### src/rtl/imem_arb.sv
// Instruction-RAM arbiter: fetch has priority; a starvation counter forces a loader slot; LdLock holds a burst.
// Grants are same-cycle combinational; read data and valids return one cycle after the grant; flush pulses after loader writes.
module imem_arb #(
   parameter int AW           = 6,
   parameter int DW           = 32,
   parameter int STARVE_LIMIT = 4
) (
   input  logic          clk,
   input  logic          rst_n,
   input  logic          FetchReq_IFM1,
   input  logic [AW-1:0] FetchAddr_IFM1,
   output logic          FetchGnt_IFM1,
   output logic          FetchStall_IFM1,
   output logic [DW-1:0] FetchData_IF,
   output logic          FetchValid_IF,
   input  logic          LdReq,
   input  logic          LdWe,
   input  logic          LdLock,
   input  logic [AW-1:0] LdAddr,
   input  logic [DW-1:0] LdWdata,
   output logic          LdGnt,
   output logic [DW-1:0] LdRdata,
   output logic          LdRvalid,
   output logic          ImemFlush,
   output logic          MemEn,
   output logic          MemWe,
   output logic [AW-1:0] MemAddr,
   output logic [DW-1:0] MemWdata,
   input  logic [DW-1:0] MemRdata
);

   typedef enum logic [1:0] {
      ST_FETCH  = 2'd0,
      ST_FORCE  = 2'd1,
      ST_LOCKED = 2'd2
   } state_t;

   localparam logic [3:0] LIM = 4'(STARVE_LIMIT);

   state_t        r_state;
   logic [3:0]    r_cnt;
   logic          r_rd;
   logic          r_owner;
   logic          r_flush;
   logic [DW-1:0] r_fdat;
   logic [DW-1:0] r_ldat;

   logic          w_fetch_gnt;
   logic          w_ld_gnt;
   logic          w_ld_rd;
   logic          w_ld_wr;
   logic          w_starve;
   logic [3:0]    w_cnt_inc;
   logic          w_fvld;
   logic          w_lvld;

   // Grants are gated by rst_n so the RAM port goes quiet the moment reset asserts.
   always_comb begin
      w_fetch_gnt = 1'b0;
      w_ld_gnt    = 1'b0;
      if (rst_n) begin
         case (r_state)
            ST_FETCH: begin
               w_fetch_gnt = FetchReq_IFM1;
               w_ld_gnt    = LdReq & ~FetchReq_IFM1;
            end
            ST_FORCE, ST_LOCKED: w_ld_gnt = LdReq;
            default: ;
         endcase
      end
   end

   assign w_ld_rd   = w_ld_gnt & ~LdWe;
   assign w_ld_wr   = w_ld_gnt & LdWe;
   assign w_starve  = LdReq & ~w_ld_gnt;
   assign w_cnt_inc = (r_cnt >= LIM) ? LIM : r_cnt + 4'd1;

   always_ff @(posedge clk or negedge rst_n) begin
      if (!rst_n) begin
         r_state <= ST_FETCH;
         r_cnt   <= 4'd0;
         r_rd    <= 1'b0;
         r_owner <= 1'b0;
         r_flush <= 1'b0;
         r_fdat  <= '0;
         r_ldat  <= '0;
      end else begin
         r_cnt <= w_starve ? w_cnt_inc : 4'd0;
         case (r_state)
            ST_FETCH: begin
               if (w_ld_gnt && LdLock)
                  r_state <= ST_LOCKED;
               else if (w_starve && (w_cnt_inc == LIM))
                  r_state <= ST_FORCE;
            end
            ST_FORCE:  r_state <= (w_ld_gnt && LdLock) ? ST_LOCKED : ST_FETCH;
            ST_LOCKED: if (!LdLock || !LdReq) r_state <= ST_FETCH;
            default:   r_state <= ST_FETCH;
         endcase
         r_rd    <= w_fetch_gnt | w_ld_rd;
         r_owner <= w_ld_gnt;
         r_flush <= w_ld_wr;
         // Capture the returning word so each side holds its last data once valid drops.
         if (w_fvld) r_fdat <= MemRdata;
         if (w_lvld) r_ldat <= MemRdata;
      end
   end

   assign w_fvld = r_rd & ~r_owner;
   assign w_lvld = r_rd & r_owner;

   assign FetchGnt_IFM1   = w_fetch_gnt;
   assign FetchStall_IFM1 = FetchReq_IFM1 & ~w_fetch_gnt;
   assign LdGnt           = w_ld_gnt;
   assign FetchValid_IF   = w_fvld;
   assign LdRvalid        = w_lvld;
   assign FetchData_IF    = w_fvld ? MemRdata : r_fdat;
   assign LdRdata         = w_lvld ? MemRdata : r_ldat;
   assign ImemFlush       = r_flush;

   assign MemEn    = w_fetch_gnt | w_ld_gnt;
   assign MemWe    = w_ld_wr;
   assign MemAddr  = w_ld_gnt ? LdAddr : FetchAddr_IFM1;
   assign MemWdata = w_ld_gnt ? LdWdata : '0;

endmodule

### config.mk
export PLATFORM = ihp-sg13g2
export DESIGN_NAME = imem_arb
export DESIGN_NICKNAME = d
export VERILOG_FILES = /design/src/rtl/imem_arb.sv
export SDC_FILE = /design/constraint.sdc
export NUM_CORES = 1
export LEC_CHECK = 0
export BUFFER_PORTS_ARGS = -buffer_cell sg13g2_buf_2
export CAP_MARGIN = 20
export CORE_ASPECT_RATIO = 1.4
export CORE_UTILIZATION = 49
export DETAILED_ROUTE_END_ITERATION = 6
export PLACE_DENSITY = 0.92
export SYNTH_ARGS = -nofsm -noshare
export SYNTH_HDL_FRONTEND = slang
export SYNTH_SLANG_ARGS = --single-unit
### constraint.sdc
create_clock -name clk -period 2.3 [get_ports clk]
set_clock_uncertainty 0.2 [all_clocks]
set_input_delay 0.46 -clock clk [delete_from_list [all_inputs] [get_ports clk]]
set_output_delay 0.46 -clock clk [all_outputs]
set_load 0.05 [all_outputs]
== Yosys cells after proc, flatten, opt, wreduce, memory -nomap -nowiden ==
Index checks and enable logic that the tools add are counted.
Storage, ports and cells
  bits of input ports: 82
  register bits after elaboration: 73
  output and inout bits: 110
  logic and storage cells: 51
Cells by class
  order comparisons: 1
  mux-type cells: 15
  equal/unequal tests: 5
  reduce and logical (&&, ||, !) cells: 8
  bitwise operators: 14
  $add $sub $neg: 1
Operators by type and width (number)
  $mux 32: 3
  $mux 2: 4
  $mux 4: 2
  $and 1x1->1: 7
  $mux 6: 1
  $pmux 2 s3: 1
  $not 1->1: 5
  $add 4x1->4 const B: 1
  $eq 4x3->1 const B: 1
  $ge 4x3->1 const B: 1
  $mux 1: 3
  $ne 3x3->1 const B: 1
  $eq 2x1->1 const B: 1
  $eq 2x2->1 const B: 1
  $logic_and 1x1->1: 2
  $logic_not 1->1: 2
  $logic_not 2->1: 1
  $ne 2x2->1 const B: 1
  $or 1x1->1: 2
  $pmux 1 s2: 1
  $reduce_and 2->1: 1
  $reduce_or 2->1: 1
  $logic_or 1x1->1: 1

== Logic depth before layout (Yosys ltp) ==
Gate-level depths: netlist of the first run.
  word-level depth: 10
  depth in mapped cells: 6
  gate-level depth less buffers: 4

== Least setup slack after synthesis of the first run ==
OpenSTA, ideal clock, no wires.
  path type: input-to-output
  from: input rst_n
  to: output FetchGnt_IFM1
  arrival time: 1.216 ns
  data required time: 1.640 ns
  stages on the path: 2
  slack: 0.424 ns
  buffers on the path: 0
  path through: inv_1 -> nor4_1
Between the ends
  longest elaborated chain between the ends: 1
Ends and longest elaborated chain
  start: declaration: line 9  | input logic rst_n,
  $mux 1: line 61  | if (rst_n) begin
  end: declaration: line 12  | output logic FetchGnt_IFM1,
No other way between the ends.

== Final worst setup path of the first run ==
  from: register r_owner
  to: output FetchData_IF[22]
Between the ends
  longest elaborated chain between the ends: 3
Ends and longest elaborated chain
  start: declaration: line 43  | logic r_owner;
  start signal: assignment: line 101  | r_owner <= w_ld_gnt;
  $not 1->1: line 109  | assign w_fvld = r_rd & ~r_owner;
  $and 1x1->1: line 109
  $mux 32
  end: declaration: line 14  | output logic [DW-1:0] FetchData_IF,
No other way between the ends.

==> results.cfg, run 1 <==
[route]
detailedRoute.firstPassIterationCount = 4
avgRoutedWirePerCell_um = 30.92
drt-vias-per-instance = 5.254
num_vias = 2354
drcViolationCount = 0
ant_nets = 0
drtIter0Drc = 164
routed_wl_mm = 13.85

[timing]
rsz0062_at_grt = no
drv_fanout = 1
hold_ws_ns = 0.07916
fin_crit_ns = 2.151
finalHoldViolCount = 0
relSlewSlack_pct = 89.64
period_share_pct = 93.50
worst_pin_slew_ns = 0.2599
slew_viol_final = 0
tns_ns = 0
setup_viol_count_final = 0
max_freq_mhz = 465.0

[cells_and_area]
stdcell_area_mm2 = 0.007753
antenna-diode-count = 0
final_cell_mix = 192 x buf_2, 72 x dfrbpq_1, 66 x mux2_1
stdcell_count = 448
mostFrequentLayoutCell = buf_2
area_growth_pct = 39.23
layout-drive-gt1-share_pct = 48.66
nNetsFinal = 524
fill_cells = 450

[placement]
hpwl_mm = 11.52
placed_cell_area_mm2 = 0.007317
dp_cells = 423
gp_congestion = 0.6558
io_buffers = 191

[min_path]
holdCritStartpoint = LdLock
min_path_type = in2reg

[global_route]
antenna_found_initial = 0
grt_first_pass_wirelength_mm = 20.50
grt_max_degree = 17
grt_usage_pct = 9.723
grt-ovfl-total = 0
grt_pass1_vias = 2594

[setup_path]
crit_required_ns = 1.64
crit_path_end_kind = primary output
cp-startpoint = r_owner
crit_type = reg2out
cp.arrival_ns = 1.49
r2r-start = r_owner
startpoint_type = flop
critPathMaxFanout = 8

[synth]
yosysSeqAreaShare_pct = 63.34
synthCells = 215
post_synth.cell_area_avg_um2 = 25.90
synth_cell_type_count = 20
ys.warnings.count = 1
synthesis.nets = 297
synth_area_mm2 = 0.005568
synth_seq_cells = 72

[cts]
post_cts_resized = 0
path_clk_slew_ns = 0.03
clock_path_buffers = 2
cts_tree = done
clock-sinks = 72
cts_root_buf = buf_4
ctsHoldBuffers = 0
postCtsSetupRepairBufs = 0
htree_levels = 4
cts_made_buffers = 17
clk_latency_ns = 0.33

[job]
maxCapViolations = 0

[die]
fp.dieW_um = 125.1
start_util_pct = 51.29
dieArea_mm2 = 0.02016
die_h_um = 161.1
rows = 32
n_tap_cell = 0
core_mm2 = 0.01086
design.portCount = 192

[pwr]
p_leak_nw = 266.3
peakVddDrop_uv = 5765
power.density_mw_per_mm2 = 529.5

[outcome]
violations = max-fanout violations
status = finished, violations left
Yosys cell counts:
master / count / area, um2
xnor2_1: 1 / 14.52
mux2_1: 66 / 1198
buf_8: 4 / 94.35
inv_1: 5 / 27.22
a21oi_1: 4 / 36.29
mux2_2: 4 / 79.83
nor2_2: 1 / 10.89
nor4_2: 1 / 21.77
nor3_1: 3 / 27.22
dfrbpq_1: 72 / 3527
nand2_2: 2 / 21.77
and2_1: 33 / 299.4
buf_16: 1 / 45.36
and4_1: 1 / 14.52
buf_2: 7 / 63.50
nand2_1: 2 / 14.52
nor2_1: 1 / 7.258
nor2b_1: 2 / 18.14
nor4_1: 1 / 10.89
nand2b_1: 4 / 36.29
cell type report:
| cell class | instances | area [um2] | share of cell area [%] |
|---|---|---|---|
| Sequential cell | 72 | 3527 | 45.49 |
| Timing Repair Buffer | 220 | 1952 | 25.18 |
| Multi-Input combinational cell | 126 | 1811 | 23.36 |
| Clock buffer | 17 | 391.9 | 5.055 |
| Clock inverter | 8 | 43.55 | 0.5617 |
| Inverter | 5 | 27.22 | 0.3510 |
path summary, 6_finish.rpt:
check / to / slack, ns / cells after the start
hold reg to reg: r_cnt[0] / 0.09 / 1
hold / removal: r_state[1] / 0.08 / 3
max in group asynchronous: r_ldat[1] / 0.69 / 6
setup / recovery: FetchData_IF[22] / 0.15 / 5
setup reg to reg: r_fdat[22] / 0.97 / 4
min in group asynchronous: r_ldat[22] / 0.35 / 2
cell families (layout without fill, tap and decap cells):
family	after synthesis	count (layout)	synth area share (%)
flip-flops	72	72	63.34
XOR/XNOR	1	1	0.2607
multiplexers	70	70	22.94
AND/OR/NAND/NOR	51	51	8.667
buffers and inverters	17	250	4.138
AO/OA/AOI/OAI	4	4	0.6517
sequential cells by signal, summed over array words and instances, names as in the netlist:
name and flops:
ImemFlush 1, r_cnt 3, r_fdat 32, r_ldat 32, r_owner 1, r_rd 1, r_state 2
power breakdown:
group	switching, W	internal, W
clock	0.000327	0.000534
sequential	0.0000550	0.00205
combinational	0.000769	0.000367
worst max-delay path, stage by stage (launching register included):
cell	delay (ns)
dfrbpq_1	0.19
nand2b_1	0.17
buf_4	0.19
buf_1	0.23
mux2_1	0.23
buf_2	0.15
layer usage:
layer   vias to the layer above  track usage (%)  wire [um]  part of all wire [%]
Metal5                        -                0          1                0.0072
Metal4                        2           0.1639        191                   1.4
Metal3                       37            14.47       5994                    43
Metal2                     1066            25.64       7664                    55
Metal1                     1249                -          -                     -
per-stage QoR:
step	power, W	setup WS [ns]	util [%]
6_report	0.004105	0.1494	71.41
5_1_grt	0.004242	0.009580	71.41
4_1_cts	0.004133	0.1305	71.41
3_5_place_dp	0.003262	0.2813	67.40
3_3_place_gp	0.003234	0.3116	67.40
2_1_floorplan	0.002885	0.4239	-
Power figures use the tool's default switching activity.
==> run 2: changes to the inputs <==
==> constraint.sdc (replaced) <==
create_clock -name clk -period 2.3 [get_ports clk]
set_clock_uncertainty 0.2 [all_clocks]
set_input_delay 0.345 -clock clk [delete_from_list [all_inputs] [get_ports clk]]
set_output_delay 0.345 -clock clk [all_outputs]
set_load 0.05 [all_outputs]
==> run 2 against run 1 <==
Against the previous run: the run still ends with max-fanout violations unresolved; clock-buffer cell count unchanged; wire length decreased by 1.3%; maximum frequency decreased by 2.2%; largest power group unchanged.
==> results.cfg, run 2 (synthesis gave the netlist of run 1 again) <==
[global_route]
grt-ovfl-total = 0
grt_first_pass_wirelength_mm = 20.22
grt_max_degree = 17
antenna_found_initial = 0
grt_usage_pct = 9.454
grt_pass1_vias = 2622

[die]
dieArea_mm2 = 0.02016
design.portCount = 192
fp.dieW_um = 125.1
start_util_pct = 51.29
die_h_um = 161.1
n_tap_cell = 0
core_mm2 = 0.01086
rows = 32

[placement]
gp_congestion = 0.6473
hpwl_mm = 11.37
io_buffers = 191
dp_cells = 420

[setup_path]
crit_required_ns = 1.75
cp.arrival_ns = 1.65
startpoint_type = input port
critPathMaxFanout = 8
r2r_slack_ns = 0.90
crit_path_end_kind = primary output
cp_slowest_cell = dlygate4sd3_1
path_cells = dlygate4sd3_1 -> buf_2 -> and4_1 -> buf_1 -> buf_1 -> and2_1 -> buf_2
max_stage_delay_ns = 0.36
crit_type = in2out

[cts]
clock-sinks = 72
cts_made_buffers = 17
cts_root_buf = buf_4
cts_tree = done
post_cts_resized = 0
clock_path_buffers = 2
htree_levels = 4
clk_latency_ns = 0.32
path_clk_slew_ns = 0.03

[outcome]
status = finished, violations left
violations = max-fanout violations

[timing]
slew_viol_final = 0
fin_crit_ns = 2.198
max_freq_mhz = 455.0
drv_fanout = 1
period_share_pct = 95.56
tns_ns = 0
relSlewSlack_pct = 88.42
setup_viol_count_final = 0
rsz0062_at_grt = no
worst_pin_slew_ns = 0.2904
finalHoldViolCount = 0

[cells_and_area]
layout-drive-gt1-share_pct = 48.66
multiInputGateArea_mm2 = 0.001811
seq_area_mm2 = 0.003527
mostFrequentLayoutCell = buf_2
nNetsFinal = 524
final_cell_mix = 193 x buf_2, 72 x dfrbpq_1, 66 x mux2_1
top_regs = r_fdat x32, r_ldat x32, r_cnt x3
fill_cells = 453
antenna-diode-count = 0
stdcell_count = 448
area_growth_pct = 39.62

[route]
ant_nets = 0
routed_wl_mm = 13.67
avgRoutedWirePerCell_um = 30.50
num_vias = 2363
drcViolationCount = 0
detailedRoute.firstPassIterationCount = 4
drt-vias-per-instance = 5.275
drtIter0Drc = 148

[pwr]
p_leak_nw = 264.7
peakVddDrop_uv = 3139
total_power_w = 0.004106
power.density_mw_per_mm2 = 528.1

[min_path]
min_path_type = in2reg

[job]
maxCapViolations = 0
==> run 2: cell types whose count changed in the layout (fill, tap and decap cells not counted) <==
cell / previous run / this run
buf_1: 27 / 24
buf_2: 192 / 193
buf_4: 2 / 1
dlygate4sd3_1: 0 / 3
==> run 2: power by group <==
| group | switching, W | internal [W] | total (W) |
|---|---|---|---|
| Clock | 0.000333 | 0.000533 | 0.000866 |
| Sequential | 0.0000543 | 0.00205 | 0.00211 |
| Combinational | 0.000765 | 0.000369 | 0.00113 |
| Total | 0.00115 | 0.00295 | 0.00411 |
==> run 2: worst paths after layout <==
check | startpoint | end | cells past startpoint
worst max-delay path | LdReq | MemWe | 7
worst min-delay path | MemRdata[21] | r_ldat[21] | 2
worst max register to register | r_state[1] | ImemFlush | 6
worst min register to register | r_cnt[0] | r_cnt[0] | 1
max in group asynchronous | rst_n | r_state[0] | 4
min in group asynchronous | rst_n | r_fdat[22] | 2
==> run 2: worst max-delay path: cells and delay by family <==
family        cells  cell delay, ns
buf+inv           5            0.97
simple gates      2            0.34
==> run 2: metrics by stage <==
step	hold slack [ns]	worst slack, ns	utilization [%]	instance area, um2
finish	0.03027	0.1021	71.61	7775
floorplan	0.05869	0.6539	-	5568
detailed placement	0.09062	0.4325	67.15	7290
global placement	0.07441	0.4657	67.15	7290
CTS	0.01545	0.1187	71.61	7775
global route	0.008114	0.03271	71.61	7775
==> run 2: layout make-up <==
cell class	instances	share of cell area, %
Clock buffer	17	5.041
Clock inverter	8	0.5601
Inverter	5	0.3501
Multi-Input combinational cell	126	23.29
Sequential cell	72	45.37
Timing Repair Buffer	220	25.39
==> run 2: timing repair <==
action / CTS / global route
setup buffers: 0 / 0
hold buffers: 3 / 0
hold endpoints to repair: 3 / 0
==> run 2: layer usage <==
layer   vias to the layer above  share of wire [%]  track usage [%]  routed length, um
Metal5                        -                  0                0                  0
Metal4                        0               0.78                0                106
Metal3                       24                 45            14.29               6163
Metal2                     1081                 54            24.80               7395
Metal1                     1258                  -                -                  -
==> run 3: changes to the inputs <==
CORE_UTILIZATION = 45   (was 49)
PLACE_DENSITY = 0.86   (was 0.92)
RECOVER_POWER = 50   (was default)
clock period = 2.25 ns   (was 2.3 ns; I/O delays follow)
==> run 3 against run 2 <==
Against the previous run: the run still ends with max-fanout violations unresolved; via count rose by 0.47%; sequential share of layout area is 0.47 points lower; clock power is 0.8% higher; first-iteration DRC count decreased by 11%; power up 1.8%; wire length down 2.6%; cell area up 1.1%; register-to-register slack hardly changed; utilization decreased by 6.3 points; worst setup slack improved by 0.039 ns; non-clock buffer count grew 9.
==> results.cfg, run 3 (synthesis gave the netlist of run 1 again) <==
[outcome]
status = finished, violations left
violations = max-fanout violations

[die]
core_mm2 = 0.01203
die_h_um = 166.6
dieArea_mm2 = 0.02150
start_util_pct = 46.29
rows = 34
design.portCount = 192
fp.dieW_um = 129.0
n_tap_cell = 0

[route]
drtIter0Drc = 131
drt-vias-per-instance = 5.195
ant_nets = 0
drcViolationCount = 0
routed_wl_mm = 13.32
num_vias = 2374
avgRoutedWirePerCell_um = 29.14
detailedRoute.firstPassIterationCount = 4

[cells_and_area]
antenna-diode-count = 0
final_cell_mix = 189 x buf_2, 72 x dfrbpq_1, 66 x mux2_1
nNetsFinal = 533
fill_cells = 564
area_growth_pct = 41.09
mostFrequentLayoutCell = buf_2
top_regs = r_fdat x32, r_ldat x32, r_cnt x3
layout-drive-gt1-share_pct = 46.61
fin_util_pct = 65.31

[cts]
postCtsSetupRepairBufs = 0
path_clk_slew_ns = 0.03
clock_path_buffers = 2
cts_root_buf = buf_4
cts_tree = done
ctsHoldBuffers = 4
post_cts_resized = 0
htree_levels = 4
clk_latency_ns = 0.33
cts_made_buffers = 17
clock-sinks = 72

[setup_path]
cp_slowest_cell = dlygate4sd3_1
max_stage_delay_ns = 0.35
r2r-end = r_ldat[12]
startpoint_type = input port
crit_path_end_kind = primary output
critPathMaxFanout = 8
cp.arrival_ns = 1.57
ff2ff_path_depth = 4
path_cells = dlygate4sd3_1 -> buf_1 -> and4_1 -> buf_1 -> buf_1 -> and2_1 -> buf_2
cp-startpoint = LdReq
cp_common_cell = buf_1
r2r_slack_ns = 0.91
crit_required_ns = 1.71
crit_type = in2out
r2r-start = r_rd

[pwr]
pwr-share-comb_pct = 27.7
power.density_mw_per_mm2 = 532.2
p_int_w = 0.003023
clock_power_share_pct = 20.9
peakVddDrop_uv = 5173
p_leak_nw = 329.1
pwr-share-seq_pct = 51.5
p_switching_w = 0.001158
switching_share_pct = 27.69

[job]
maxCapViolations = 0

[global_route]
grt_pass1_vias = 2626
grt-ovfl-total = 0
antenna_found_initial = 0
grt_usage_pct = 8.539
grt_max_degree = 17
grt_first_pass_wirelength_mm = 19.72

[timing]
hold_ws_ns = 0.02551
relSlewSlack_pct = 87.26
rsz0062_at_grt = no
finalHoldViolCount = 0
drv_fanout = 1
tns_ns = 0
setup_viol_count_final = 0
slew_viol_final = 0
period_share_pct = 93.73
max_freq_mhz = 474.2
worst_pin_slew_ns = 0.3193
fin_crit_ns = 2.109

[min_path]
holdPathStages = 2
min_path_type = in2reg
holdCritStartpoint = MemRdata[18]
holdPathEnd = r_fdat[18]

[placement]
hpwl_mm = 11.14
io_buffers = 191
gp_congestion = 0.6419
-- run 3: power by group through the flow --
| stage | Sequential (W) | Combinational, W | Clock [W] |
|---|---|---|---|
| global placement | 0.00216 | 0.00114 | 0 |
| floorplan | 0.00215 | 0.000800 | 0 |
| CTS | 0.00215 | 0.00117 | 0.000891 |
| global route | 0.00217 | 0.00122 | 0.000952 |
| detailed placement | 0.00217 | 0.00116 | 0 |
| finish | 0.00215 | 0.00116 | 0.000873 |
-- run 3: worst max path at each step --
stage	end	slack, ns	cells after the start
floorplan	FetchGnt_IFM1	0.62	2
global placement	MemWdata[31]	0.48	6
detailed placement	MemWdata[21]	0.44	6
CTS	MemWdata[21]	0.15	7
global route	MemWdata[21]	0.04	7
finish	MemWdata[17]	0.14	7
-- run 3: through the flow --
step | std cells | worst slack, ns | total power (W) | area [um2]
2_1_floorplan | 215 | 0.6189 | 0.002949 | 5568
3_3_place_gp | 426 | 0.4790 | 0.003304 | 7332
3_5_place_dp | 426 | 0.4436 | 0.003329 | 7332
4_1_cts | 455 | 0.1536 | 0.004214 | 7833
5_1_grt | 457 | 0.03537 | 0.004337 | 7856
6_report | 457 | 0.1411 | 0.004181 | 7856
-- run 3: critical path: cells and delay by family --
| family | cells | cell delay, ns |
|---|---|---|
| and+or+nand+nor | 2 | 0.32 |
| buffers and inverters | 5 | 0.91 |
-- run 3: cell type report --
cell class | instances | area (um2) | area share [%]
flip-flops and latches | 72 | 3527 | 44.90
clock inverters | 8 | 43.55 | 0.5543
repair buffers | 229 | 2059 | 26.21
clock buffers | 17 | 391.9 | 4.988
multi-input cells | 126 | 1807 | 23.00
inverters | 5 | 27.22 | 0.3464
-- run 3: layer usage --
metal   global-route usage (%)  vias to the layer above  wire, um
Metal5                       0                        -         1
Metal4                       0                        2       150
Metal3                   13.47                       30      5894
Metal2                   21.36                     1075      7268
Metal1                       -                     1267         -
